==> config.mk <==
export PLATFORM = ihp-sg13g2
export DESIGN_NAME = io_input_responder
export DESIGN_NICKNAME = d
export VERILOG_FILES = /design/src/rtl/io_input_responder.sv
export SDC_FILE = /design/constraint.sdc
export NUM_CORES = 1
export LEC_CHECK = 0
export BUFFER_PORTS_ARGS = -buffer_cell sg13g2_buf_4
export CORE_MARGIN = 17
export CORE_UTILIZATION = 40
export DETAILED_ROUTE_END_ITERATION = 7
export PLACE_DENSITY_LB_ADDON = 0.15
export RECOVER_POWER = 50
export SLEW_MARGIN = 5
export SYNTH_ARGS = -nofsm -noshare
export SYNTH_HDL_FRONTEND = slang
export SYNTH_SLANG_ARGS = --single-unit
export TNS_END_PERCENT = 100
==> constraint.sdc <==
create_clock -name clk -period 1.6 [get_ports clk]
set_input_delay 0.08 -clock clk [delete_from_list [all_inputs] [get_ports clk]]
set_output_delay 0.08 -clock clk [all_outputs]
set_load 0.1 [all_outputs]
==> src/rtl/io_input_responder.sv <==
// io_input_responder: responder for the CPU IN instruction.
// Collects up to MAX_DIGITS decimal digits from the board switches and
// confirm button, echoes them, and returns the binary value with an ack.
//
// Ports:
//   clk, reset        system clock, async active-high reset
//   in_req            CPU IN pending (level, held until in_ack)
//   switch_data[3:0]  board data switches (asynchronous)
//   confirm_btn       board push-button (asynchronous, active-high)
//   in_ack            one-cycle pulse, in_data valid
//   in_data[31:0]     zero-extended entered value, held until next ack
//   digit_uni/dez/cen echo of entered digits
//   waiting           high while collecting digits
//   digit_err         one-cycle pulse on a rejected switch value
module io_input_responder #(
    parameter int          MAX_DIGITS      = 3,
    parameter int          DEBOUNCE_CYCLES = 4,
    parameter logic [3:0]  ENTER_CODE      = 4'hA
) (
    input  logic        clk,
    input  logic        reset,
    input  logic        in_req,
    input  logic [3:0]  switch_data,
    input  logic        confirm_btn,
    output logic        in_ack,
    output logic [31:0] in_data,
    output logic [3:0]  digit_uni,
    output logic [3:0]  digit_dez,
    output logic [3:0]  digit_cen,
    output logic        waiting,
    output logic        digit_err
);

    localparam int DCW = $clog2(DEBOUNCE_CYCLES + 1);
    localparam logic [DCW-1:0] DB_LAST  = DCW'(DEBOUNCE_CYCLES - 1);
    localparam logic [1:0]     CNT_LAST = 2'(MAX_DIGITS - 1);

    typedef enum logic [1:0] {
        IDLE,
        COLLECT,
        ACK,
        RELEASE
    } state_t;

    state_t         state_q, state_d;
    logic [3:0]     sw_s1_q, sw_s1_d;
    logic [3:0]     sw_s2_q, sw_s2_d;
    logic           btn_s1_q, btn_s1_d;
    logic           btn_s2_q, btn_s2_d;
    logic           filt_q, filt_d;
    logic           filt_prev_q, filt_prev_d;
    logic [DCW-1:0] db_cnt_q, db_cnt_d;
    logic [9:0]     acc_q, acc_d;
    logic [1:0]     count_q, count_d;
    logic [3:0]     uni_q, uni_d;
    logic [3:0]     dez_q, dez_d;
    logic [3:0]     cen_q, cen_d;
    logic [9:0]     in_data_q, in_data_d;
    logic           in_ack_q, in_ack_d;
    logic           waiting_q, waiting_d;
    logic           digit_err_q, digit_err_d;

    logic           press;
    logic           is_digit;
    logic [9:0]     acc_next;

    always_comb begin
        state_d     = state_q;
        sw_s1_d     = switch_data;
        sw_s2_d     = sw_s1_q;
        btn_s1_d    = confirm_btn;
        btn_s2_d    = btn_s1_q;
        filt_d      = filt_q;
        filt_prev_d = filt_q;
        db_cnt_d    = db_cnt_q;
        acc_d       = acc_q;
        count_d     = count_q;
        uni_d       = uni_q;
        dez_d       = dez_q;
        cen_d       = cen_q;
        in_data_d   = in_data_q;
        in_ack_d    = 1'b0;
        digit_err_d = 1'b0;

        // Filtered level flips only after DEBOUNCE_CYCLES samples in a row
        // that disagree with it; any agreeing sample restarts the count.
        if (btn_s2_q == filt_q) begin
            db_cnt_d = '0;
        end else if (db_cnt_q == DB_LAST) begin
            filt_d   = btn_s2_q;
            db_cnt_d = '0;
        end else begin
            db_cnt_d = db_cnt_q + 1'b1;
        end

        press    = filt_q & ~filt_prev_q;
        is_digit = (sw_s2_q <= 4'd9);
        // acc*10 + d; 999 max so 10 bits never overflow
        acc_next = (acc_q << 3) + (acc_q << 1) + {6'b0, sw_s2_q};

        unique case (state_q)
            IDLE: begin
                if (in_req) begin
                    state_d = COLLECT;
                    acc_d   = '0;
                    count_d = '0;
                    uni_d   = '0;
                    dez_d   = '0;
                    cen_d   = '0;
                end
            end
            COLLECT: begin
                // Abort wins over a press in the same cycle
                if (!in_req) begin
                    state_d = IDLE;
                end else if (press) begin
                    if (is_digit) begin
                        acc_d   = acc_next;
                        cen_d   = dez_q;
                        dez_d   = uni_q;
                        uni_d   = sw_s2_q;
                        count_d = count_q + 2'd1;
                        if (count_q == CNT_LAST) begin
                            state_d   = ACK;
                            in_ack_d  = 1'b1;
                            in_data_d = acc_next;
                        end
                    end else if (sw_s2_q == ENTER_CODE && count_q != 2'd0) begin
                        state_d   = ACK;
                        in_ack_d  = 1'b1;
                        in_data_d = acc_q;
                    end else begin
                        digit_err_d = 1'b1;
                    end
                end
            end
            ACK: begin
                state_d = RELEASE;
            end
            RELEASE: begin
                // Wait for the CPU to drop the request so it cannot retrigger
                if (!in_req) begin
                    state_d = IDLE;
                end
            end
        endcase

        waiting_d = (state_d == COLLECT);
    end

    always_ff @(posedge clk or posedge reset) begin
        if (reset) begin
            state_q     <= IDLE;
            sw_s1_q     <= '0;
            sw_s2_q     <= '0;
            btn_s1_q    <= 1'b0;
            btn_s2_q    <= 1'b0;
            filt_q      <= 1'b0;
            filt_prev_q <= 1'b0;
            db_cnt_q    <= '0;
            acc_q       <= '0;
            count_q     <= '0;
            uni_q       <= '0;
            dez_q       <= '0;
            cen_q       <= '0;
            in_data_q   <= '0;
            in_ack_q    <= 1'b0;
            waiting_q   <= 1'b0;
            digit_err_q <= 1'b0;
        end else begin
            state_q     <= state_d;
            sw_s1_q     <= sw_s1_d;
            sw_s2_q     <= sw_s2_d;
            btn_s1_q    <= btn_s1_d;
            btn_s2_q    <= btn_s2_d;
            filt_q      <= filt_d;
            filt_prev_q <= filt_prev_d;
            db_cnt_q    <= db_cnt_d;
            acc_q       <= acc_d;
            count_q     <= count_d;
            uni_q       <= uni_d;
            dez_q       <= dez_d;
            cen_q       <= cen_d;
            in_data_q   <= in_data_d;
            in_ack_q    <= in_ack_d;
            waiting_q   <= waiting_d;
            digit_err_q <= digit_err_d;
        end
    end

    assign in_ack    = in_ack_q;
    assign in_data   = {22'b0, in_data_q};
    assign digit_uni = uni_q;
    assign digit_dez = dez_q;
    assign digit_cen = cen_q;
    assign waiting   = waiting_q;
    assign digit_err = digit_err_q;

endmodule

# Yosys cells after proc, flatten, opt, wreduce, memory -nomap -nowiden

Index checks and enable logic that the tools add are counted.

Equality and inequality tests: 13
$lt $le $gt $ge: 1
$add $sub $neg: 4
Reductions and logical operators: 8
Mux-type cells: 47
Bitwise operators: 3

Operators by type and width:

| operator              | count |
|---|---|
| $mux W10              | 7 |
| $mux W4               | 10 |
| $pmux W4 S2           | 3 |
| $mux W2               | 11 |
| $pmux W10 S2          | 1 |
| $mux W1               | 11 |
| $add A10 B10 Y10      | 1 |
| $add A10 B4 Y10       | 1 |
| $reduce_and A5 Y1     | 2 |
| $ne A2 B2 Y1 const B  | 4 |
| $pmux W2 S4           | 1 |
| $eq A2 B2 Y1 const B  | 3 |
| $mux W3               | 2 |
| $reduce_bool A2 Y1    | 3 |
| $eq A2 B1 Y1 const B  | 2 |
| $eq A4 B4 Y1 const B  | 1 |
| $le A4 B4 Y1 const B  | 1 |
| $pmux W2 S2           | 1 |
| $add A3 B1 Y3 const B | 1 |
| $eq A3 B2 Y1 const B  | 1 |
| $add A2 B1 Y2 const B | 1 |
| $logic_not A2 Y1      | 1 |
| $ne A2 B1 Y1 const B  | 1 |
| $not A1 Y1            | 2 |
| 4 further kinds       | 4 |

Output and inout port bits: 47
Word-level logic and storage cells: 93
Register bits: 54

# Depth between registers and ports, before layout

Gate-level depths: netlist of run 1.

Word-level depth: 8
Mapped depth: 9

# Least setup slack after synthesis of run 1

OpenSTA, ideal clock, no wires.

Path kind: register to register
From: register sw_s2_q[1]
To: register in_data_q[6]
Buffers on the path: 1
Cell stages (with the launch flop): 9
Period minus slack after synthesis: 1.405 ns
Data arrival time: 1.283 ns
Slack: 0.195 ns
Library setup time: 0.123 ns
Data required time: 1.477 ns
Cell sequence: dfrbpq_1 -> buf_8 -> nor4_2 -> a21oi_1 -> a221oi_1 -> a21o_1 -> nand4_1 -> or4_1 -> nand3_1

Word-level cells in the longest chain between the ends: 4

Ends and longest elaborated chain:

| what                                                    | line | RTL |
|---|---|---|
| start: declaration                                      | 47   | `logic [3:0] sw_s2_q, sw_s2_d;` |
| start signal: assignment                                | 173  | `sw_s2_q <= sw_s2_d;` |
| branches (longest 4 deep; another with $add A10 B4 Y10) | --   |  |
| end signal: assignment                                  | 184  | `in_data_q <= in_data_d;` |
| end: declaration                                        | 58   | `logic [9:0] in_data_q, in_data_d;` |

Several ways; the timed one is not identified. The select of a mux whose other input is x is not followed.
A chain may end at the register's enable or synchronous reset.

# Worst setup path in the final report of run 1

From: register sw_s2_q[2]
To: register in_data_q[9]

The elaborated chain is that of the path after synthesis.

==> results.py, run 1 <==
metrics = {
    "status": {
        "status": "finished clean",
    },
    "worst_setup_path": {
        "required_ns": 1.71,
        "crit_chain": "buf_2 > nand2_1 > a22oi_1 > a221oi_1 > buf_2 > a221oi_1 > a221oi_1 > xnor2_1 > o21ai_1",
        "crit_start": "sw_s2_q[2]$_DFF_PP0_",
        "cp_common_cell": "a221oi_1",
        "cp_max_fo": 8,
        "slowest_delay_ns": 0.28,
        "start_kind": "flip-flop",
        "cp.arrival_ns": 1.62,
        "setup.worst_path.end_class": "flip-flop",
        "crit_slowest_cell": "a221oi_1",
        "path_class": "reg -> reg",
        "timing.rr.start": "sw_s2_q[2]$_DFF_PP0_",
    },
    "timing": {
        "slew_headroom_pct": 88.4,
        "final.setup_skew_ns": 0.00547,
        "period_share_pct": 94.1,
        "min_period_ns": 1.51,
        "setup_viol": 0,
        "maxSlewViolCount": 0,
        "final_hold_viol_count": 0,
        "tightest_slew_ns": 0.290,
        "drv_fanout": 0,
        "clock.fmax_mhz": 664,
    },
    "power": {
        "power.leakage_nw": 450,
        "powerDensity_nw_per_um2": 497,
        "ir_drop_uv": 5140,
    },
    "route": {
        "routedWlPerCell_um": 23.2,
        "drc": 0,
        "drt_first_pass_iters": 4,
        "wl_um": 10000,
        "detail-route-antenna-nets": 0,
        "num_vias": 2593,
        "routed_via_density": 6.00,
        "drtIter0Drc": 210,
    },
    "cells_and_area": {
        "layout.nets": 439,
        "fill_cells": 780,
        "fin_util_pct": 48.0,
        "multi_input_area_um2": 2220,
        "final_common_cell": "buf_1",
        "design_area_um2": 6250,
        "layout_common_cells": "51 x buf_1, 50 x dfrbpq_1, 41 x nand2_1",
        "final_cells": 432,
        "area_growth_pct": 17.5,
        "drive_gt1_share_pct": 11.3,
        "seqCellArea_um2": 2600,
        "n_antenna_cell": 0,
    },
    "clock_network": {
        "cts_root_buffer": "buf_4",
        "clk_pin_slew_ns": 0.05,
        "numCtsBuffers": 9,
        "cts_htree_levels": 3,
        "cts_buffer_depth": 2,
        "clk_latency_ns": 0.24,
        "cts_tree": "done",
        "clock-sinks": 53,
    },
    "synth": {
        "seq_area_frac_synth_pct": 48.8,
        "synth_seq_cells": 53,
        "avgSynthCellArea_um2": 15.3,
        "synthXorXnorAreaFrac_pct": 4.64,
        "synthCells": 347,
        "synth_comb_area_leader": "simple AND/OR/NAND/NOR gates",
        "yosys-mux-area-fraction_pct": 1.70,
        "synth_area_um2": 5320,
        "synth_top_area_share_pct": 48.8,
        "synth.largest_area_cell": "dfrbpq_1",
        "ys_types": 31,
        "synthTopCellsByArea": "dfrbpq_1 49%, o21ai_1 6.6%, nand2_1 5.6%",
        "synth_compound_area_share_pct": 16.5,
        "synthSimpleGateAreaFrac_pct": 18.8,
        "yosysWarnings": 1,
    },
    "global_routing": {
        "grt_max_degree": 9,
        "grt_pass1_vias": 2649,
        "overflow": 0,
        "grt_pass1_wl_um": 16100,
        "grt_antenna_before_repair": 0,
        "grt_usage_pct": 6.33,
    },
    "flow_run": {
        "cap_violations": 0,
    },
    "floorplanning": {
        "io_pins": 55,
        "row_count": 30,
        "start_util_pct": 40.9,
        "dieHeight_um": 149,
        "dieArea_um2": 22300,
        "die_w_um": 149,
        "coreArea_um2": 13000,
        "nWellTaps": 0,
    },
    "placed_design": {
        "gp_congestion": 0.493,
        "placed_cell_area_um2": 5980,
        "dp_hpwl_um": 7750,
        "io_buffers": 32,
        "post-place-cells": 411,
    },
    "hold_path": {
        "worstHoldStart": "in_req",
        "min_path_type": "in -> reg",
    },
}
## per-layer routing
metal | GRT usage [%] | wire length (um)
Metal2 | 16.4 | 5330
Metal3 | 9.48 | 4210
Metal5 | 0 | 44
Metal4 | 0.291 | 429
## layout make-up
class | count | area share (%)
Sequential cell | 53 | 41.6
Tie cell | 22 | 2.55
Clock buffer | 9 | 2.09
Inverter | 26 | 2.29
Clock inverter | 3 | 0.261
Multi-Input combinational cell | 224 | 35.5
Timing Repair Buffer | 95 | 15.7
## flip-flops by register name (all words and copies together) (netlist names), 2 cells and up
register	flops
sw_s2_q	4
digit_uni	3
in_data_q	10
sw_s1_q	4
acc_q	10
count_q	2
db_cnt_q	3
digit_dez	4
state_q	2
digit_cen	4
## power breakdown
part           internal, mW  switching (mW)
clock network         0.213           0.278
registers              1.92          0.0603
logic                 0.189           0.446
## what timing repair did
action | in CTS | in global routing
endpoints found under the setup margin | 0 | 12
hold buffers | 5 | 0
endpoints found under the hold margin | 5 | 0
resized for setup | 0 | 8
setup buffers | 0 | 4
## worst max-delay path: cells and delay by family (launching register included)
| family | cells | cell delay [ns] |
|---|---|---|
| flip-flops | 1 | 0.22 |
| buffers and inverters | 2 | 0.27 |
| XOR/XNOR | 1 | 0.15 |
| AO/OA/AOI/OAI | 5 | 0.68 |
| AND/OR/NAND/NOR | 1 | 0.06 |
## per-stage QoR
| stage | setup TNS (ns) | hold WS (ns) | power (mW) | setup slack [ns] |
|---|---|---|---|---|
| finish | 0 | 0.0386 | 3.10 | 0.0947 |
| global route | -0.00313 | 0.0316 | 3.24 | -0.00313 |
| CTS | 0 | 0.0187 | 3.12 | 0.0145 |
| detailed placement | 0 | 0.172 | 2.62 | 0.0187 |
| global placement | 0 | 0.172 | 2.62 | 0.0173 |
| floorplan | 0 | 0.112 | 2.48 | 0.195 |
## final timing paths
| path | to | slack (ns) | depth (start not counted) |
|---|---|---|---|
| setup reg to reg | in_data_q[9]$_DFFE_PP0P_ | 0.09 | 9 |
| max in group asynchronous | acc_q[1]$_DFFE_PP0P_ | 0.77 | 4 |
| setup / recovery | in_data_q[9]$_DFFE_PP0P_ | 0.09 | 9 |
| min in group asynchronous | sw_s1_q[0]$_DFF_PP0_ | 0.28 | 2 |
| hold / removal | state_q[0]$_DFF_PP0_ | 0.04 | 3 |
| hold reg to reg | sw_s2_q[2]$_DFF_PP0_ | 0.20 | 0 |
## cell usage after synthesis (all sizes together)
| master | number |
|---|---|
| dfrbpq | 53 |
| buf | 43 |
| nand2 | 41 |
| o21ai | 39 |
| inv | 26 |
| nor2 | 21 |
| a22oi | 20 |
| a21oi | 16 |
| nand3 | 15 |
| xnor2 | 13 |
| nor2b | 8 |
| a21o | 7 |
| nor3 | 6 |
| a221oi | 5 |
| mux2 | 5 |
| nand2b | 5 |
| xor2 | 4 |
| and3 | 3 |
| nand3b | 3 |
| nand4 | 3 |
| or2 | 3 |
| or4 | 3 |
| nor4 | 2 |
| and2 | 1 |
| or3 | 1 |
| tielo | 1 |
## cell families after synthesis
kind of cell	after synthesis
XOR/XNOR	17
flip-flops	53
AND/OR/NAND/NOR	115
buffers and inverters	69
other	1
AO/OA/AOI/OAI	87
multiplexers	5
(Power assumes the default switching activity.)
==> inputs of run 2 (changes only) <==
Settings changed: PLACE_DENSITY_LB_ADDON 0.15 to default.
==> run 2 against run 1 <==
  * Core utilization decreased by 0.61 points
  * Final cell count decreased by 2.5%
  * Maximum frequency fell by 0.47%
  * Power fell by 0.59%
  * Clock skew up 0.0012 ns
  * Clock power is essentially flat
  * Sequential share of layout area increased by 0.57 points
  * Count of clock-buffer cells in the layout is the same
  * Largest cell class unchanged
  * Routed wire length fell by 2.7%
  * Global-route usage down 0.15 points
  * Worst setup slack worse by 0.0071 ns
  * First-iteration DRC count decreased by 20%
==> results.py, run 2 (same netlist as run 1, synthesis figures left out) <==
metrics = {
    "status": {
        "status": "finished clean",
    },
    "global_routing": {
        "grt_pass1_vias": 2508,
        "grt_antenna_before_repair": 0,
        "overflow": 0,
        "grt_max_degree": 9,
        "grt_pass1_wl_um": 15800,
        "grt_usage_pct": 6.18,
    },
    "timing": {
        "min_period_ns": 1.51,
        "period_share_pct": 94.5,
        "final.setup_skew_ns": 0.00671,
        "slew_headroom_pct": 85.0,
        "fin_setup_tns_ns": 0,
        "drv_fanout": 0,
        "rsz0062_at_grt": "true",
        "setup_ws_ns": 0.0876,
        "clock.fmax_mhz": 661,
        "tightest_slew_ns": 0.376,
        "maxSlewViolCount": 0,
        "final_hold_viol_count": 0,
        "setup_viol": 0,
    },
    "clock_network": {
        "cts_tree": "done",
        "clk_latency_ns": 0.24,
        "cts_htree_levels": 3,
        "numCtsBuffers": 9,
        "cts_root_buffer": "buf_4",
        "clk_pin_slew_ns": 0.05,
        "clock-sinks": 53,
        "cts_buffer_depth": 2,
    },
    "worst_setup_path": {
        "cp_max_fo": 7,
        "slowest_delay_ns": 0.34,
        "cp.arrival_ns": 1.63,
        "setup.worst_path.end_class": "flip-flop",
        "required_ns": 1.72,
        "crit_slowest_cell": "a221oi_1",
        "start_kind": "flip-flop",
        "crit_chain": "nor4_2 > a21oi_1 > a221oi_1 > a21o_1 > nand4_1 > or4_1 > nand3_1",
        "path_class": "reg -> reg",
    },
    "route": {
        "detail-route-antenna-nets": 0,
        "dr_wl_metal3_um": 4110,
        "wl_metal4_um": 402,
        "wl_um": 9740,
        "metal2_length_um": 5230,
        "routedWlPerCell_um": 23.1,
        "drt_first_pass_iters": 4,
        "num_vias": 2526,
        "drc": 0,
        "routed_via_density": 6.00,
        "drtIter0Drc": 168,
    },
    "cells_and_area": {
        "final_cells": 421,
        "final_common_cell": "dfrbpq_1",
        "n_antenna_cell": 0,
        "top_regs": "acc_q (10), in_data_q (10)",
        "layout.nets": 428,
        "layout_common_cells": "49 x dfrbpq_1, 41 x nand2_1, 41 x buf_1",
        "drive_gt1_share_pct": 11.6,
        "fill_cells": 799,
        "area_growth_pct": 16.0,
    },
    "placed_design": {
        "io_buffers": 32,
        "dp_slack_ns": 0.0461,
        "dp_hpwl_um": 7600,
        "gp_congestion": 0.485,
        "post-place-cells": 402,
    },
    "power": {
        "ir_drop_uv": 6180,
        "powerDensity_nw_per_um2": 500,
        "power_mw": 3.09,
        "power.leakage_nw": 450,
    },
    "floorplanning": {
        "dieHeight_um": 149,
        "nWellTaps": 0,
        "coreArea_um2": 13000,
        "io_pins": 55,
        "dieArea_um2": 22300,
        "row_count": 30,
        "start_util_pct": 40.9,
        "die_w_um": 149,
    },
    "flow_run": {
        "cap_violations": 0,
    },
    "hold_path": {
        "min_path_type": "in -> reg",
    },
}
[run 2: cell count changes in the layout (fill, tap and decap cells not counted), sizes merged]
cell  delta
buf     -11
[run 2: critical path, delay by kind of cell, from the launching register on]
family          cells  cell delay (ns)
simple gates        4             0.55
flops               1             0.23
compound gates      3             0.63
[run 2: path summary, 6_finish.rpt]
check	cells after the start	slack, ns	start	to
max in group asynchronous	4	0.90	reset	acc_q[5]$_DFFE_PP0P_
min	3	0.05	in_req	state_q[0]$_DFF_PP0_
max	7	0.09	acc_q[2]$_DFFE_PP0P_	in_data_q[6]$_DFFE_PP0P_
min reg2reg	0	0.19	sw_s1_q[0]$_DFF_PP0_	sw_s2_q[0]$_DFF_PP0_
max reg2reg	7	0.09	acc_q[2]$_DFFE_PP0P_	in_data_q[6]$_DFFE_PP0P_
min in group asynchronous	2	0.32	reset	digit_cen[3]$_DFFE_PP0P_
[run 2: metal layers]
metal,up-vias,part of all wire [%],GRT usage [%]
Metal1,1322,-,-
Metal2,1140,54,15.9
Metal3,64,42,9.50
Metal4,0,4.1,0.0830
Metal5,-,0,0
[run 2: cell type report]
class	count	area [um^2]	share of cell area, %
clock buffers	9	131	2.12
clock inverters	3	16.3	0.265
inverters	26	143	2.32
multi-input cells	224	2220	36.0
flip-flops and latches	53	2600	42.2
tie cells	22	160	2.59
repair buffers	84	898	14.6
[run 2: power by group]
part	switching, mW	internal, mW
combinational	0.438	0.182
clock	0.275	0.213
sequential	0.0586	1.92
[run 2: timing repair]
action,CTS,global route
setup endpoints to repair,0,11
hold buffers,5,0
resized for setup,0,8
setup buffers,0,2
hold endpoints to repair,5,0
[run 2: stage by stage]
| stage | instance area, um^2 | util (%) | hold slack, ns |
|---|---|---|---|
| floorplan | 5470 | - | 0.112 |
| global placement | 5910 | 45.4 | 0.172 |
| detailed placement | 5910 | 45.4 | 0.172 |
| CTS | 6140 | 47.2 | 0.0339 |
| global route | 6170 | 47.4 | 0.0411 |
| finish | 6170 | 47.4 | 0.0500 |
==> inputs of run 3 (changes only) <==
Settings changed: PLACE_DENSITY_LB_ADDON from default to 0.1.
==> run 3 against run 2 <==
  * Largest power group unchanged
  * Clock power up 3%
  * Via count down 0.75%
  * Cell area up 0.53%
==> results.py, run 3 (same netlist as run 1, synthesis figures left out) <==
metrics = {
    "status": {
        "status": "finished clean",
    },
    "timing": {
        "final.setup_skew_ns": 0.00987,
        "min_period_ns": 1.46,
        "period_share_pct": 91.5,
        "tightest_slew_ns": 0.238,
        "drv_fanout": 0,
        "slew_headroom_pct": 90.5,
        "rsz0062_at_grt": "false",
        "final_hold_viol_count": 0,
        "clock.fmax_mhz": 683,
        "setup_viol": 0,
        "maxSlewViolCount": 0,
        "fin_setup_tns_ns": 0,
    },
    "worst_setup_path": {
        "regToRegSetupSlack_ns": 0.14,
        "cp.arrival_ns": 1.58,
        "slowest_delay_ns": 0.25,
        "crit_slowest_cell": "dfrbpq_1",
        "start_kind": "flip-flop",
        "crit_chain": "buf_1 > nand2_1 > a22oi_1 > a221oi_1 > buf_1 > o21ai_1 > nand4_1 > buf_2 > or4_1 > nand3_1",
        "required_ns": 1.71,
        "cp_common_cell": "buf_1",
        "cp_max_fo": 5,
        "path_class": "reg -> reg",
        "setup.worst_path.end_class": "flip-flop",
    },
    "global_routing": {
        "overflow": 0,
        "grt_pass1_wl_um": 16300,
        "grt_antenna_before_repair": 0,
        "grt_max_degree": 9,
        "grt_pass1_vias": 2628,
        "grt_usage_pct": 6.45,
    },
    "floorplanning": {
        "start_util_pct": 40.9,
        "nWellTaps": 0,
        "dieArea_um2": 22300,
        "io_pins": 55,
        "coreArea_um2": 13000,
        "die_w_um": 149,
        "row_count": 30,
        "dieHeight_um": 149,
    },
    "cells_and_area": {
        "layout_common_cells": "52 x dfrbpq_1, 41 x nand2_1, 40 x buf_1",
        "layout.nets": 431,
        "drive_gt1_share_pct": 12.5,
        "n_antenna_cell": 0,
        "top_regs": "acc_q (10), in_data_q (10)",
        "final_common_cell": "dfrbpq_1",
        "area_growth_pct": 16.6,
        "design_area_um2": 6200,
    },
    "power": {
        "ir_drop_uv": 11500,
        "powerDensity_nw_per_um2": 501,
        "power.leakage_nw": 448,
    },
    "clock_network": {
        "clk_pin_slew_ns": 0.06,
        "clk_latency_ns": 0.24,
        "cts_tree": "done",
        "cts_buffer_depth": 2,
        "numCtsBuffers": 9,
        "cts_root_buffer": "buf_4",
        "clock-sinks": 53,
        "cts_htree_levels": 3,
    },
    "placed_design": {
        "gp_congestion": 0.505,
        "dp_hpwl_um": 7950,
        "io_buffers": 32,
        "placed_cell_area_um2": 5940,
    },
    "route": {
        "drt_first_pass_iters": 4,
        "drtIter0Drc": 129,
        "drc": 0,
        "routed_via_density": 5.91,
        "wl_um": 10200,
        "routedWlPerCell_um": 24.1,
        "num_vias": 2507,
        "detail-route-antenna-nets": 0,
    },
    "flow_run": {
        "cap_violations": 0,
    },
    "hold_path": {
        "min_path_type": "in -> reg",
    },
}
==> run 3: cell types whose count changed in the layout (fill, tap and decap cells not counted) <==
cell,before,now
dfrbpq_1,49,52
nor2b_2,0,1
nor2_1,20,19
buf_2,6,10
buf_1,41,40
dfrbpq_2,4,1
inv_2,1,2
nor2_2,1,2
inv_1,28,27
nor2b_1,8,7
==> run 3: final timing paths <==
check,cells after the start,start,endpoint
max reg2reg,10,sw_s2_q[3]$_DFF_PP0_,in_data_q[6]$_DFFE_PP0P_
min,3,in_req,state_q[0]$_DFF_PP0_
max,10,sw_s2_q[3]$_DFF_PP0_,in_data_q[6]$_DFFE_PP0P_
min reg2reg,0,sw_s1_q[0]$_DFF_PP0_,sw_s2_q[0]$_DFF_PP0_
max in group asynchronous,4,reset,in_data_q[2]$_DFFE_PP0P_
min in group asynchronous,2,reset,sw_s1_q[1]$_DFF_PP0_
==> run 3: critical path, delay by kind of cell (launching register included) <==
family | cells | cell delay, ns
compound gates | 3 | 0.32
flops | 1 | 0.25
buf+inv | 3 | 0.39
simple gates | 4 | 0.39
==> run 3: per-layer routing <==
layer / track usage [%] / vias up / wire length (um)
Metal5: 0 / - / 0
Metal2: 16.0 / 1123 / 5440
Metal1: - / 1337 / -
Metal4: 0.104 / 0 / 288
Metal3: 10.3 / 47 / 4510
==> run 3: what timing repair did <==
item	CTS	global route
endpoints found under the setup margin	0	17
gates resized for setup	0	7
endpoints found under the hold margin	5	0
hold buffers	5	0
setup buffers	0	3
==> run 3: where the power goes <==
| group | internal, mW | switching (mW) |
|---|---|---|
| Sequential | 1.92 | 0.0598 |
| Clock | 0.213 | 0.291 |
| Combinational | 0.186 | 0.441 |
==> run 3: area by class of cell <==
cell class | count | area [um^2]
timing repair buffer | 87 | 927
inverter | 26 | 145
tie | 22 | 160
fill | 806 | 6810
multi-input combinational | 224 | 2230
sequential | 53 | 2600
clock buffer | 9 | 131
clock inverter | 3 | 16.3
==> run 3: metrics by stage <==
| step | util [%] | total power [mW] | worst slack, ns | instances | hold slack, ns |
|---|---|---|---|---|---|
| final | 47.7 | 3.11 | 0.136 | 424 | 0.0392 |
| after global routing | 47.7 | 3.24 | 0.00215 | 424 | 0.0260 |
| after global placement | 45.7 | 2.61 | 0.0484 | 404 | 0.172 |
| after CTS | 47.4 | 3.13 | 0.00834 | 421 | 0.0269 |
| after detailed placement | 45.7 | 2.62 | 0.0453 | 404 | 0.172 |
| after floorplan | - | 2.48 | 0.195 | 368 | 0.112 |
